### src/rtl/seg_scan_pkg.sv
// Shared types and helpers for the seven-segment scanner.
package seg_scan_pkg;

  // Width of one digit's segment pattern.
  localparam int SEG_W = 7;

  // Number of digit inputs the scanner exposes (d1..d6).
  localparam int SCAN_DIGITS = 6;

  // Logical "no segment lit" pattern, before pin polarity is applied.
  localparam logic [SEG_W-1:0] SEG_OFF = '0;

  // Index of the digit currently being scanned.
  typedef logic [$clog2(SCAN_DIGITS)-1:0] digit_idx_t;

  // SCAN lights a digit; BLANK is the optional dead time between digits.
  typedef enum logic {
    SCAN  = 1'b0,
    BLANK = 1'b1
  } state_t;

  // Map a logical pattern (1 = lit) onto the pin level the board needs.
  function automatic logic [SEG_W-1:0] seg_drive(input logic [SEG_W-1:0] lit,
                                                 input logic active_low);
    return active_low ? ~lit : lit;
  endfunction

endpackage

### src/rtl/seven_seg_scanner_divider.sv
// refresh_divider: modulo-N counter with enable. tick is high for the single
// enabled cycle in which the count sits at N-1; the count then returns to 0.
module refresh_divider #(
  parameter int N = 4
) (
  input  logic clk,
  input  logic rst_n,
  input  logic en,
  output logic tick
);

  // A modulus of 1 still needs a one-bit counter to keep the widths legal.
  localparam int W = (N > 1) ? $clog2(N) : 1;
  localparam logic [W-1:0] LAST = W'(N - 1);

  logic [W-1:0] count_reg;

  assign tick = en && (count_reg == LAST);

  // Count while enabled, wrapping at the terminal value.
  always_ff @(posedge clk or negedge rst_n) begin
    if (!rst_n) begin
      count_reg <= '0;
    end else if (en) begin
      count_reg <= tick ? '0 : count_reg + W'(1);
    end
  end

endmodule

### src/rtl/seven_seg_scanner.sv
// seven_seg_scanner: time-multiplexes six 7-segment patterns onto one shared
// segment bus with per-digit anode enables. All six patterns are snapshotted
// once per frame so a digit never changes partway through a frame.
// Optional build macro SEVEN_SEG_SCANNER_GHOST_BLANK_EN inserts BLANK_CYCLES of
// all-anodes-off dead time after every digit to suppress ghosting.
module seven_seg_scanner
  import seg_scan_pkg::*;
#(
  parameter int NUM_DIGITS     = SCAN_DIGITS,
  parameter int REFRESH_DIV    = 50000,
  parameter int BLANK_CYCLES   = 16,
  parameter int SEG_ACTIVE_LOW = 1,
  parameter int AN_ACTIVE_LOW  = 1
) (
  input  logic                  clk,
  input  logic                  rst_n,
  input  logic                  en,
  input  logic [SEG_W-1:0]      d1,
  input  logic [SEG_W-1:0]      d2,
  input  logic [SEG_W-1:0]      d3,
  input  logic [SEG_W-1:0]      d4,
  input  logic [SEG_W-1:0]      d5,
  input  logic [SEG_W-1:0]      d6,
  output logic [SEG_W-1:0]      seg,
  output logic [NUM_DIGITS-1:0] an,
  output logic                  frame_tick
);

  // Reject configurations the counters and ports cannot represent.
  if (REFRESH_DIV < 2 || BLANK_CYCLES < 1 || NUM_DIGITS < 1 || NUM_DIGITS > SCAN_DIGITS)
  begin : g_bad_params
    $error("seven_seg_scanner: unsupported parameter combination");
  end

  localparam logic                  SEG_LOW  = (SEG_ACTIVE_LOW != 0);
  localparam logic                  AN_LOW   = (AN_ACTIVE_LOW != 0);
  localparam logic [SEG_W-1:0]      SEG_PINS_OFF = seg_drive(SEG_OFF, SEG_LOW);
  localparam logic [NUM_DIGITS-1:0] AN_PINS_OFF  = AN_LOW ? '1 : '0;
  localparam digit_idx_t            LAST_IDX = digit_idx_t'(NUM_DIGITS - 1);

  logic [SEG_W-1:0]      din [SCAN_DIGITS];
  logic [SEG_W-1:0]      snap_reg [NUM_DIGITS];
  logic [NUM_DIGITS-1:0] an_sel;
  digit_idx_t            idx_reg;
  logic                  load_pending_reg;
  state_t                state_reg, state_next;
  logic                  scan_go, div_en, div_tick, advance, wrap, load, lit;

  assign din[0] = d1;
  assign din[1] = d2;
  assign din[2] = d3;
  assign din[3] = d4;
  assign din[4] = d5;
  assign din[5] = d6;

  // Nothing scans until the first snapshot has been taken.
  assign scan_go = en && !load_pending_reg;
  assign wrap    = advance && (idx_reg == LAST_IDX);
  assign load    = (en && load_pending_reg) || wrap;
  assign lit     = scan_go && (state_reg == SCAN);

  // One-hot decode of the current digit index.
  for (genvar gi = 0; gi < NUM_DIGITS; gi++) begin : g_an_sel
    assign an_sel[gi] = (idx_reg == digit_idx_t'(gi));
  end

  refresh_divider #(.N(REFRESH_DIV)) u_div (
    .clk   (clk),
    .rst_n (rst_n),
    .en    (div_en),
    .tick  (div_tick)
  );

`ifdef SEVEN_SEG_SCANNER_GHOST_BLANK_EN
  logic blank_en, blank_tick;

  refresh_divider #(.N(BLANK_CYCLES)) u_blank (
    .clk   (clk),
    .rst_n (rst_n),
    .en    (blank_en),
    .tick  (blank_tick)
  );
`endif

  // State register for the SCAN/BLANK sequencing.
  always_ff @(posedge clk or negedge rst_n) begin
    if (!rst_n) begin
      state_reg <= SCAN;
    end else begin
      state_reg <= state_next;
    end
  end

  // Next state, counter enables and the digit-advance strobe.
  always_comb begin
    state_next = state_reg;
    div_en     = 1'b0;
    advance    = 1'b0;
`ifdef SEVEN_SEG_SCANNER_GHOST_BLANK_EN
    blank_en   = 1'b0;
`endif
    case (state_reg)
`ifdef SEVEN_SEG_SCANNER_GHOST_BLANK_EN
      BLANK: begin
        blank_en = en;
        if (blank_tick) begin
          advance    = 1'b1;
          state_next = SCAN;
        end
      end
`endif
      default: begin
        div_en = scan_go;
        if (div_tick) begin
`ifdef SEVEN_SEG_SCANNER_GHOST_BLANK_EN
          state_next = BLANK;
`else
          advance    = 1'b1;
`endif
        end
      end
    endcase
  end

  // Digit index, first-load bookkeeping and the per-frame snapshot.
  always_ff @(posedge clk or negedge rst_n) begin
    if (!rst_n) begin
      load_pending_reg <= 1'b1;
      idx_reg          <= '0;
      for (int i = 0; i < NUM_DIGITS; i++) snap_reg[i] <= '0;
    end else begin
      if (en && load_pending_reg) load_pending_reg <= 1'b0;
      if (advance) idx_reg <= wrap ? '0 : idx_reg + digit_idx_t'(1);
      if (load) begin
        for (int i = 0; i < NUM_DIGITS; i++) snap_reg[i] <= din[i];
      end
    end
  end

  // Registered pin drivers: current digit while scanning, otherwise all off.
  always_ff @(posedge clk or negedge rst_n) begin
    if (!rst_n) begin
      seg        <= SEG_PINS_OFF;
      an         <= AN_PINS_OFF;
      frame_tick <= 1'b0;
    end else begin
      frame_tick <= load;
      if (lit) begin
        seg <= seg_drive(snap_reg[idx_reg], SEG_LOW);
        an  <= AN_LOW ? ~an_sel : an_sel;
      end else begin
        seg <= SEG_PINS_OFF;
        an  <= AN_PINS_OFF;
      end
    end
  end

endmodule

### config.mk
export PLATFORM = ihp-sg13g2
export DESIGN_NAME = seven_seg_scanner
export DESIGN_NICKNAME = d
export VERILOG_FILES = /design/src/rtl/seg_scan_pkg.sv /design/src/rtl/seven_seg_scanner_divider.sv /design/src/rtl/seven_seg_scanner.sv
export SDC_FILE = /design/constraint.sdc
export NUM_CORES = 1
export LEC_CHECK = 0
export CAP_MARGIN = 20
export CORE_MARGIN = 20
export CORE_UTILIZATION = 50
export CTS_BUF_LIST = sg13g2_buf_16
export CTS_CLUSTER_DIAMETER = 120
export DETAILED_ROUTE_END_ITERATION = 16
export DONT_BUFFER_PORTS = 1
export PLACE_DENSITY = 0.74
export SETUP_SLACK_MARGIN = 0.05
export SYNTH_ARGS = -nofsm -noshare
export SYNTH_HDL_FRONTEND = slang
export SYNTH_SLANG_ARGS = --single-unit
### constraint.sdc
create_clock -name clk -period 2.6 [get_ports clk]
set_input_delay 0.13 -clock clk [delete_from_list [all_inputs] [get_ports clk]]
set_output_delay 0.13 -clock clk [all_outputs]
set_load 0.02 [all_outputs]
==> impl_metrics.tcl, run 1 <==
set metrics [dict create \
    grt_max_degree 77 \
    crit_type "flop to flop" \
    routed-wl-metal4_um 76 \
    die_w_um 150 \
    critPathMostFrequentCell "buf_1" \
    nWellTaps 0 \
    ir_drop_uv 5460 \
    wl_um 8440 \
    synthFlopType "dfrbpq_1" \
    syn_nets 293 \
    wl_metal2_um 4250 \
    setup_viol 0 \
    n_antenna_cell 0 \
    cts_tree "done" \
    numClockSinks 76 \
    drc 0 \
    cp_slowest_cell "nand4_1" \
    area_growth_pct 10.4 \
    yosys-top-cells-area "dfrbpq_1 61%, mux2_1 13%, mux4_1 4.4%" \
    min_period_over_period 0.691 \
    grt-ovfl-total 0 \
    end_kind "flop" \
    drive_gt1_frac 0.0704 \
    max_slew.worst_pin.slew_ps 528 \
    relSlewSlack 0.789 \
    rsz0062_at_grt "false" \
    postLayoutCellArea_mm2 0.00671 \
    clk_latency_ps 220 \
    place_congestion 0.526 \
    holdWs_ps 17.8 \
    cp_cell_sequence "nand4_1 -> nor4_2 -> a22oi_1 -> buf_1 -> buf_1 -> mux2_1" \
    via_count 1763 \
    critPathBufInv 2 \
    finalNetCount 313 \
    ant_nets 0 \
    yosys.area.top_type_share 0.613 \
    netlist_instances 248 \
    fillers 556 \
    core_mm2 0.0116 \
    fmax_ghz 0.556 \
    clk_pin_slew_ps 20 \
    cp-start-kind "flop" \
    fin_crit_ps 1800 \
    ys.warnings.count 1 \
    seq_area_frac_synth 0.613 \
    die-area_mm2 0.0226 \
    io_buffers 0 \
    worstPathArrival_ps 1890 \
    dp_hpwl_um 6220 \
    wl_per_cell_um 31.3 \
    ctsLongestPathBuffers 2 \
    yosysMostFrequentCell "dfrbpq_1" \
    htreeDepth 4 \
    grt_pass1_vias 1919 \
    postCtsSetupBuffers 0 \
    rows 28 \
    grt_usage 0.0538 \
    outcome "finished, violations left" \
    worstPathMaxFanout 8 \
    cts_buffers 17 \
    cap_violations 0 \
    largest_reg_flops 42 \
    viasPerCell 6.53 \
    hold_viol_final 0 \
    first_iter_violations 82 \
    total_power_mw 3.19 \
    cp_top_family "simple AND/OR/NAND/NOR gates" \
    syn_avg_cell_area_um2 24.5 \
    p_leak_nw 362 \
    route.metal3.wl_um 4120 \
    worstPathRequired_ps 2690 \
    first_pass_iters 4 \
    hp-class "input pin to asynchronous set/reset pin" \
    pin_count 59 \
    drv_slew 0 \
    initial_core_util 0.522 \
    fin_skew_ps 15.7 \
    power_density_mw_per_mm2 476 \
    place_area_mm2 0.00589 \
    cts_root_buf "buf_16" \
    die_y_um 150 \
    violations "fanout limit" \
    synth_cell_types 27 \
    synthTopCellsByCount "76 x dfrbpq_1, 44 x mux2_1, 20 x nand2_1, 17 x inv_1, 14 x nor2_1" \
    antenna_found_initial 0 \
    synth_top_area_cell "dfrbpq_1" \
    drv_fanout 1 \
    critPathMaxStageDelay_ps 370 \
    synth_area_mm2 0.00608 \
    yosys_register_bits 76 \
    grt_pass1_wl_um 12800 \
    tns_ps 0 \
]
[metrics by stage]
stage                     setup slack (ps)  instances  utilization
after global placement                 898        247        0.506
final                                  803        270        0.577
after CTS                              787        268        0.574
after floorplan                       1470        248            -
after global routing                   609        270        0.577
after detailed placement               825        247        0.506
[per-layer routing]
layer   track usage  part of all wire  vias to the layer above
Metal5            0                 0                        -
Metal4            0            0.0090                        0
Metal3       0.0942              0.49                       12
Metal2        0.124              0.50                      782
Metal1            -                 -                      969
[cells in the final DEF, fill, tap and decap left out]
cell           count
mux2_1            44
nand2_1           20
or2_1              1
inv_1             21
mux4_1             7
nor4_2             1
and2_1             1
a22oi_1            8
nor3_1             5
or4_1              1
buf_16            17
nor2b_1            1
nand2b_1           4
nand4_1            5
nand2_2            1
buf_1             11
dfrbpq_1          76
and3_1             2
nor2_1            14
dlygate4sd3_1      2
nor4_1             6
nand3b_1           1
xor2_1             4
xnor2_1           12
nand3_1            5
[kinds of logic after synthesis]
kind of cell	Yosys count	share of synthesized area
xor gates and xnor gates	16	0.0382
muxes	51	0.175
AOI/OAI and AO/OA	8	0.0143
and+or+nand+nor	68	0.0997
DFF	76	0.613
buffers and inverters	29	0.0600
[power breakdown]
group	total, mW	switching (mW)	internal, mW
Combinational	0.106	0.0402	0.0656
Clock	1.31	0.367	0.945
Sequential	1.77	0.0490	1.73
Total	3.19	0.457	2.74
[what timing repair did]
item / in CTS / in global routing
hold buffers: 0 / 2
hold endpoints to repair: 0 / 2
resized for setup: 0 / 0
setup endpoints to repair: 0 / 0
[layout make-up]
class | count | area [um2] | area share
inverters | 17 | 92.5 | 0.0138
repair buffers | 13 | 112 | 0.0168
clock buffers | 17 | 771 | 0.115
clock inverters | 4 | 21.8 | 0.00324
flip-flops and latches | 76 | 3720 | 0.555
multi-input cells | 143 | 1990 | 0.297
[worst paths after layout]
kind	cells after the start	to	startpoint	slack (ps)
worst max register to register	6	snap_reg[30]$_DFFE_PN0P_	u_div.count_reg[0]$_DFFE_PN0P_	800
min in group clk	1	snap_reg[22]$_DFFE_PN0P_	d3[1]	40
max in group asynchronous	0	u_div.count_reg[8]$_DFFE_PN0P_	rst_n	2520
worst min register to register	1	u_div.count_reg[13]$_DFFE_PN0P_	u_div.count_reg[13]$_DFFE_PN0P_	290
worst min-delay path	0	frame_tick$_DFF_PN0_	rst_n	20
worst max-delay path	6	snap_reg[30]$_DFFE_PN0P_	u_div.count_reg[0]$_DFFE_PN0P_	800
Note: power is estimated with default switching activity, not from simulation.
==> inputs of run 2 (changes only) <==
==> constraint.sdc (replaced) <==
create_clock -name clk -period 1.9 [get_ports clk]
set_input_delay 0.095 -clock clk [delete_from_list [all_inputs] [get_ports clk]]
set_output_delay 0.095 -clock clk [all_outputs]
set_load 0.02 [all_outputs]
==> impl_metrics.tcl, run 2 (synthesis gave the netlist of run 1 again) <==
set metrics [dict create \
    outcome "finished, violations left" \
    violations "hold timing, fanout limit" \
    clk_latency_ps 210 \
    place_congestion 0.532 \
    cp_slowest_cell "a22oi_1" \
    drv_fanout 1 \
    ctsLongestPathBuffers 2 \
    crit_type "flop to flop" \
    fmax_ghz 0.707 \
    die-area_mm2 0.0226 \
    hp-class "input pin to asynchronous set/reset pin" \
    fin_crit_ps 1410 \
    worst-r2r-setup-slack_ps 490 \
    max_slew.worst_pin.slew_ps 500 \
    die_w_um 150 \
    fin_skew_ps 9.11 \
    critPathMaxStageDelay_ps 270 \
    rr_endpoint "snap_reg[34]$_DFFE_PN0P_" \
    drc 0 \
    grt_pass1_wl_um 13300 \
    wl_um 8780 \
    io_buffers 0 \
    numClockSinks 76 \
    drv_slew 0 \
    hold_viol_final 31 \
    route.metal3.wl_um 4100 \
    drive_gt1_frac 0.0683 \
    power_density_mw_per_mm2 640 \
    worstPathMaxFanout 8 \
    routed-wl-metal4_um 136 \
    cts_resized 0 \
    initial_core_util 0.522 \
    cts_tree "done" \
    htreeDepth 4 \
    fillers 539 \
    area_growth_pct 12.4 \
    cp-start-kind "flop" \
    core_mm2 0.0116 \
    holdWs_ps -12.2 \
    wl_per_cell_um 31.6 \
    grt_max_degree 74 \
    postCtsSetupBuffers 0 \
    via_count 1821 \
    min_period_over_period 0.744 \
    pin_count 59 \
    die_y_um 150 \
    setup_viol 0 \
    grt-ovfl-total 0 \
    rows 28 \
    finalNetCount 321 \
    end_kind "flop" \
    setup.worst_path.start "u_div.count_reg[11]$_DFFE_PN0P_" \
    rsz0062_at_grt "false" \
    viasPerCell 6.55 \
    cts_buffers 17 \
    dp_hpwl_um 6250 \
    worstPathRequired_ps 1990 \
    cap_violations 0 \
    r2r-start "u_div.count_reg[11]$_DFFE_PN0P_" \
    ant_nets 0 \
    final_core_util 0.587 \
    relSlewSlack 0.801 \
    nWellTaps 0 \
    mostFrequentLayoutCells "76 x dfrbpq_1, 44 x mux2_1, 21 x inv_1" \
    grt_pass1_vias 1896 \
    p_leak_nw 357 \
    n_antenna_cell 0 \
    cp_cell_sequence "or4_1 -> nor4_1 -> a22oi_1 -> buf_1 -> mux2_1" \
    clk_pin_slew_ps 20 \
    first_pass_iters 4 \
    cts_root_buf "buf_16" \
    largest_reg_flops 42 \
    grt_usage 0.0557 \
    layout_commonest_cell "dfrbpq_1" \
    worstPathArrival_ps 1500 \
    wl_metal2_um 4540 \
    antenna_found_initial 0 \
    tns_ps 0 \
    r2r_cells 5 \
    ir_drop_uv 12300 \
    first_iter_violations 98 \
]
run 2: changes by cell type in the layout (fill, tap and decap cells not counted), sizes merged:
cell and change:
dlygate4sd3 +7, buf +1
run 2: through the flow:
step                      hold WS (ps)  cells  setup slack, ps  instance area [um2]  power (mW)
final                            -12.2    278              485                 6830        4.38
after global routing             0.192    278              373                 6830        4.48
after CTS                        0.345    275              507                 6780        4.40
after detailed placement           215    248              482                 5890        2.59
after global placement             216    248              547                 5890        2.58
after floorplan                    192    248              771                 6080        2.55
run 2: worst max path at each step:
stage | end | slack [ps] | depth (start not counted)
final | snap_reg[34]$_DFFE_PN0P_ | 490 | 5
after global routing | snap_reg[22]$_DFFE_PN0P_ | 370 | 5
after CTS | snap_reg[27]$_DFFE_PN0P_ | 510 | 5
after detailed placement | snap_reg[7]$_DFFE_PN0P_ | 480 | 5
after global placement | snap_reg[36]$_DFFE_PN0P_ | 550 | 5
after floorplan | snap_reg[0]$_DFFE_PN0P_ | 770 | 7
run 2: power breakdown:
part           internal, mW  switching [mW]
registers              2.36          0.0651
logic                0.0989          0.0584
clock network          1.29           0.498
total                  3.75           0.621
run 2: final cells by class:
class,instances,area (um2),share of cell area
timing repair buffer,21,234,0.0343
multi-input combinational,143,1990,0.291
clock inverter,4,21.8,0.00319
clock buffer,17,771,0.113
sequential,76,3720,0.545
inverter,17,92.5,0.0135
run 2: repair_timing:
action / 4_1_cts / 5_1_grt
endpoints found under the hold margin: 5 / 3
hold buffers: 6 / 3
endpoints found under the setup margin: 0 / 0
run 2: critical path: cells and delay by family, from the launching register on:
family / cells / cell delay [ps]
compound gates: 1 / 270
flops: 1 / 220
simple gates: 2 / 390
mux: 1 / 170
buf+inv: 1 / 230
run 2: metal layers:
layer,track usage,vias to the layer above,part of all wire
Metal1,-,982,-
Metal3,0.0918,28,0.47
Metal2,0.136,811,0.52
Metal4,0,0,0.015
Metal5,0,-,0
==> inputs of run 3 (changes only) <==
==> constraint.sdc (replaced) <==
create_clock -name clk -period 1.31 [get_ports clk]
set_input_delay 0.0655 -clock clk [delete_from_list [all_inputs] [get_ports clk]]
set_output_delay 0.0655 -clock clk [all_outputs]
set_load 0.02 [all_outputs]
==> impl_metrics.tcl, run 3 (synthesis gave the netlist of run 1 again) <==
set metrics [dict create \
    fin_crit_ps 1190 \
    stdcell_count 338 \
    worstPathArrival_ps 1280 \
    crit_cells 6 \
    initial_core_util 0.522 \
    finalNetCount 381 \
    worstPathMaxFanout 6 \
    grt-ovfl-total 0 \
    hold_viol_final 1 \
    grt_pass1_wl_um 15100 \
    rsz0062_at_grt "false" \
    numClockSinks 76 \
    rr_endpoint "snap_reg[2]$_DFFE_PN0P_" \
    seq_area_mm2 0.00372 \
    wl_per_cell_um 29.9 \
    postLayoutCellArea_mm2 0.00766 \
    pin_count 59 \
    dp.cells 258 \
    rows 28 \
    mostFrequentLayoutCells "76 x dfrbpq_1, 47 x dlygate4sd3_1, 44 x mux2_1" \
    relSlewSlack 0.886 \
    cts_root_buf "buf_16" \
    endpoint "snap_reg[2]$_DFFE_PN0P_" \
    cts_tree "done" \
    drive_gt1_frac 0.0858 \
    critPathMaxStageDelay_ps 230 \
    drc 0 \
    tns_ps 0 \
    cp_top_family "simple AND/OR/NAND/NOR gates" \
    cp_slowest_cell "or4_1" \
    place_area_mm2 0.00598 \
    htreeDepth 4 \
    largest_reg_flops 42 \
    grt_pass1_vias 2209 \
    final_core_util 0.659 \
    fmax_ghz 0.838 \
    violations "hold timing, fanout limit" \
    area_growth_pct 26.1 \
    grt_usage 0.0618 \
    die_y_um 150 \
    r2r_cells 6 \
    power_density_mw_per_mm2 848 \
    end_kind "flop" \
    n_antenna_cell 0 \
    ctsLongestPathBuffers 2 \
    via_count 2068 \
    fillers 481 \
    die_w_um 150 \
    first_iter_violations 64 \
    io_buffers 0 \
    fin_skew_ps 3.33 \
    dp_hpwl_um 6290 \
    min_period_over_period 0.911 \
    holdWs_ps -0.205 \
    layout_commonest_cell "dfrbpq_1" \
    nWellTaps 0 \
    multiInputGateArea_mm2 0.00200 \
    crit_type "flop to flop" \
    worstPathRequired_ps 1400 \
    first_pass_iters 4 \
    core_mm2 0.0116 \
    ir_drop_uv 14000 \
    antenna_found_initial 0 \
    worst-r2r-setup-slack_ps 120 \
    setup.worst_path.start "u_div.count_reg[4]$_DFFE_PN0P_" \
    clk_latency_ps 210 \
    drv_fanout 1 \
    cp_cell_sequence "or4_1 -> nor4_2 -> a22oi_1 -> buf_1 -> buf_1 -> mux2_1" \
    wl_um 10100 \
    die-area_mm2 0.0226 \
    critPathBufInv 2 \
    grt_max_degree 34 \
    place_congestion 0.524 \
    p_leak_nw 324 \
    clk_pin_slew_ps 20 \
    critPathMostFrequentCell "buf_1" \
    setup_viol 0 \
    outcome "finished, violations left" \
    r2r-start "u_div.count_reg[4]$_DFFE_PN0P_" \
    cp-start-kind "flop" \
    max_slew.worst_pin.slew_ps 287 \
    viasPerCell 6.12 \
    ant_nets 0 \
    cap_violations 0 \
    hp-class "input pin to flop" \
    cts_buffers 17 \
    drv_slew 0 \
]
-- run 3: changes by cell type in the layout (fill, tap and decap cells not counted), sizes merged --
cell	change
dlygate4sd3	+38
buf	+22
-- run 3: per-stage QoR --
step	setup WS, ps	total power, mW
6_report	117	6.50
5_1_grt	55.7	6.65
4_1_cts	56.4	6.51
3_5_place_dp	66.1	3.76
3_3_place_gp	90.7	3.75
2_1_floorplan	181	3.70
-- run 3: cell type report --
class                   count  area share
clock inverters             4     0.00284
inverters                  17      0.0121
repair buffers             81       0.137
flip-flops and latches     76       0.486
clock buffers              17       0.101
multi-input cells         143       0.262
-- run 3: repair_timing --
action,in CTS,in global routing
hold buffers,47,0
endpoints found under the setup margin,7,39
hold endpoints to repair,76,0
resized for setup,1,8
setup buffers,0,1
pin swaps,0,3
-- run 3: report_power, final --
part           switching (mW)  internal [mW]  total, mW
Sequential             0.0902           3.42       3.51
Clock                   0.751           1.88       2.63
Combinational           0.143          0.217      0.360
-- run 3: worst min-delay path by stage --
stage / start / to / slack, ps / cells past startpoint
floorplan: rst_n / an[0]$_DFF_PN1_ / 160 / 0
global placement: en / load_pending_reg$_DFFE_PN1P_ / 180 / 1
detailed placement: en / load_pending_reg$_DFFE_PN1P_ / 180 / 1
CTS: en / u_div.count_reg[1]$_DFFE_PN0P_ / 2 / 2
global route: en / u_div.count_reg[1]$_DFFE_PN0P_ / 20 / 2
finish: en / u_div.count_reg[1]$_DFFE_PN0P_ / -0.2 / 2
-- run 3: layer usage --
metal	track usage	routed length (um)	vias to the layer above
Metal2	0.157	5530	939
Metal4	0	84	0
Metal3	0.0974	4490	25
Metal1	-	-	1104
Metal5	0	0	-
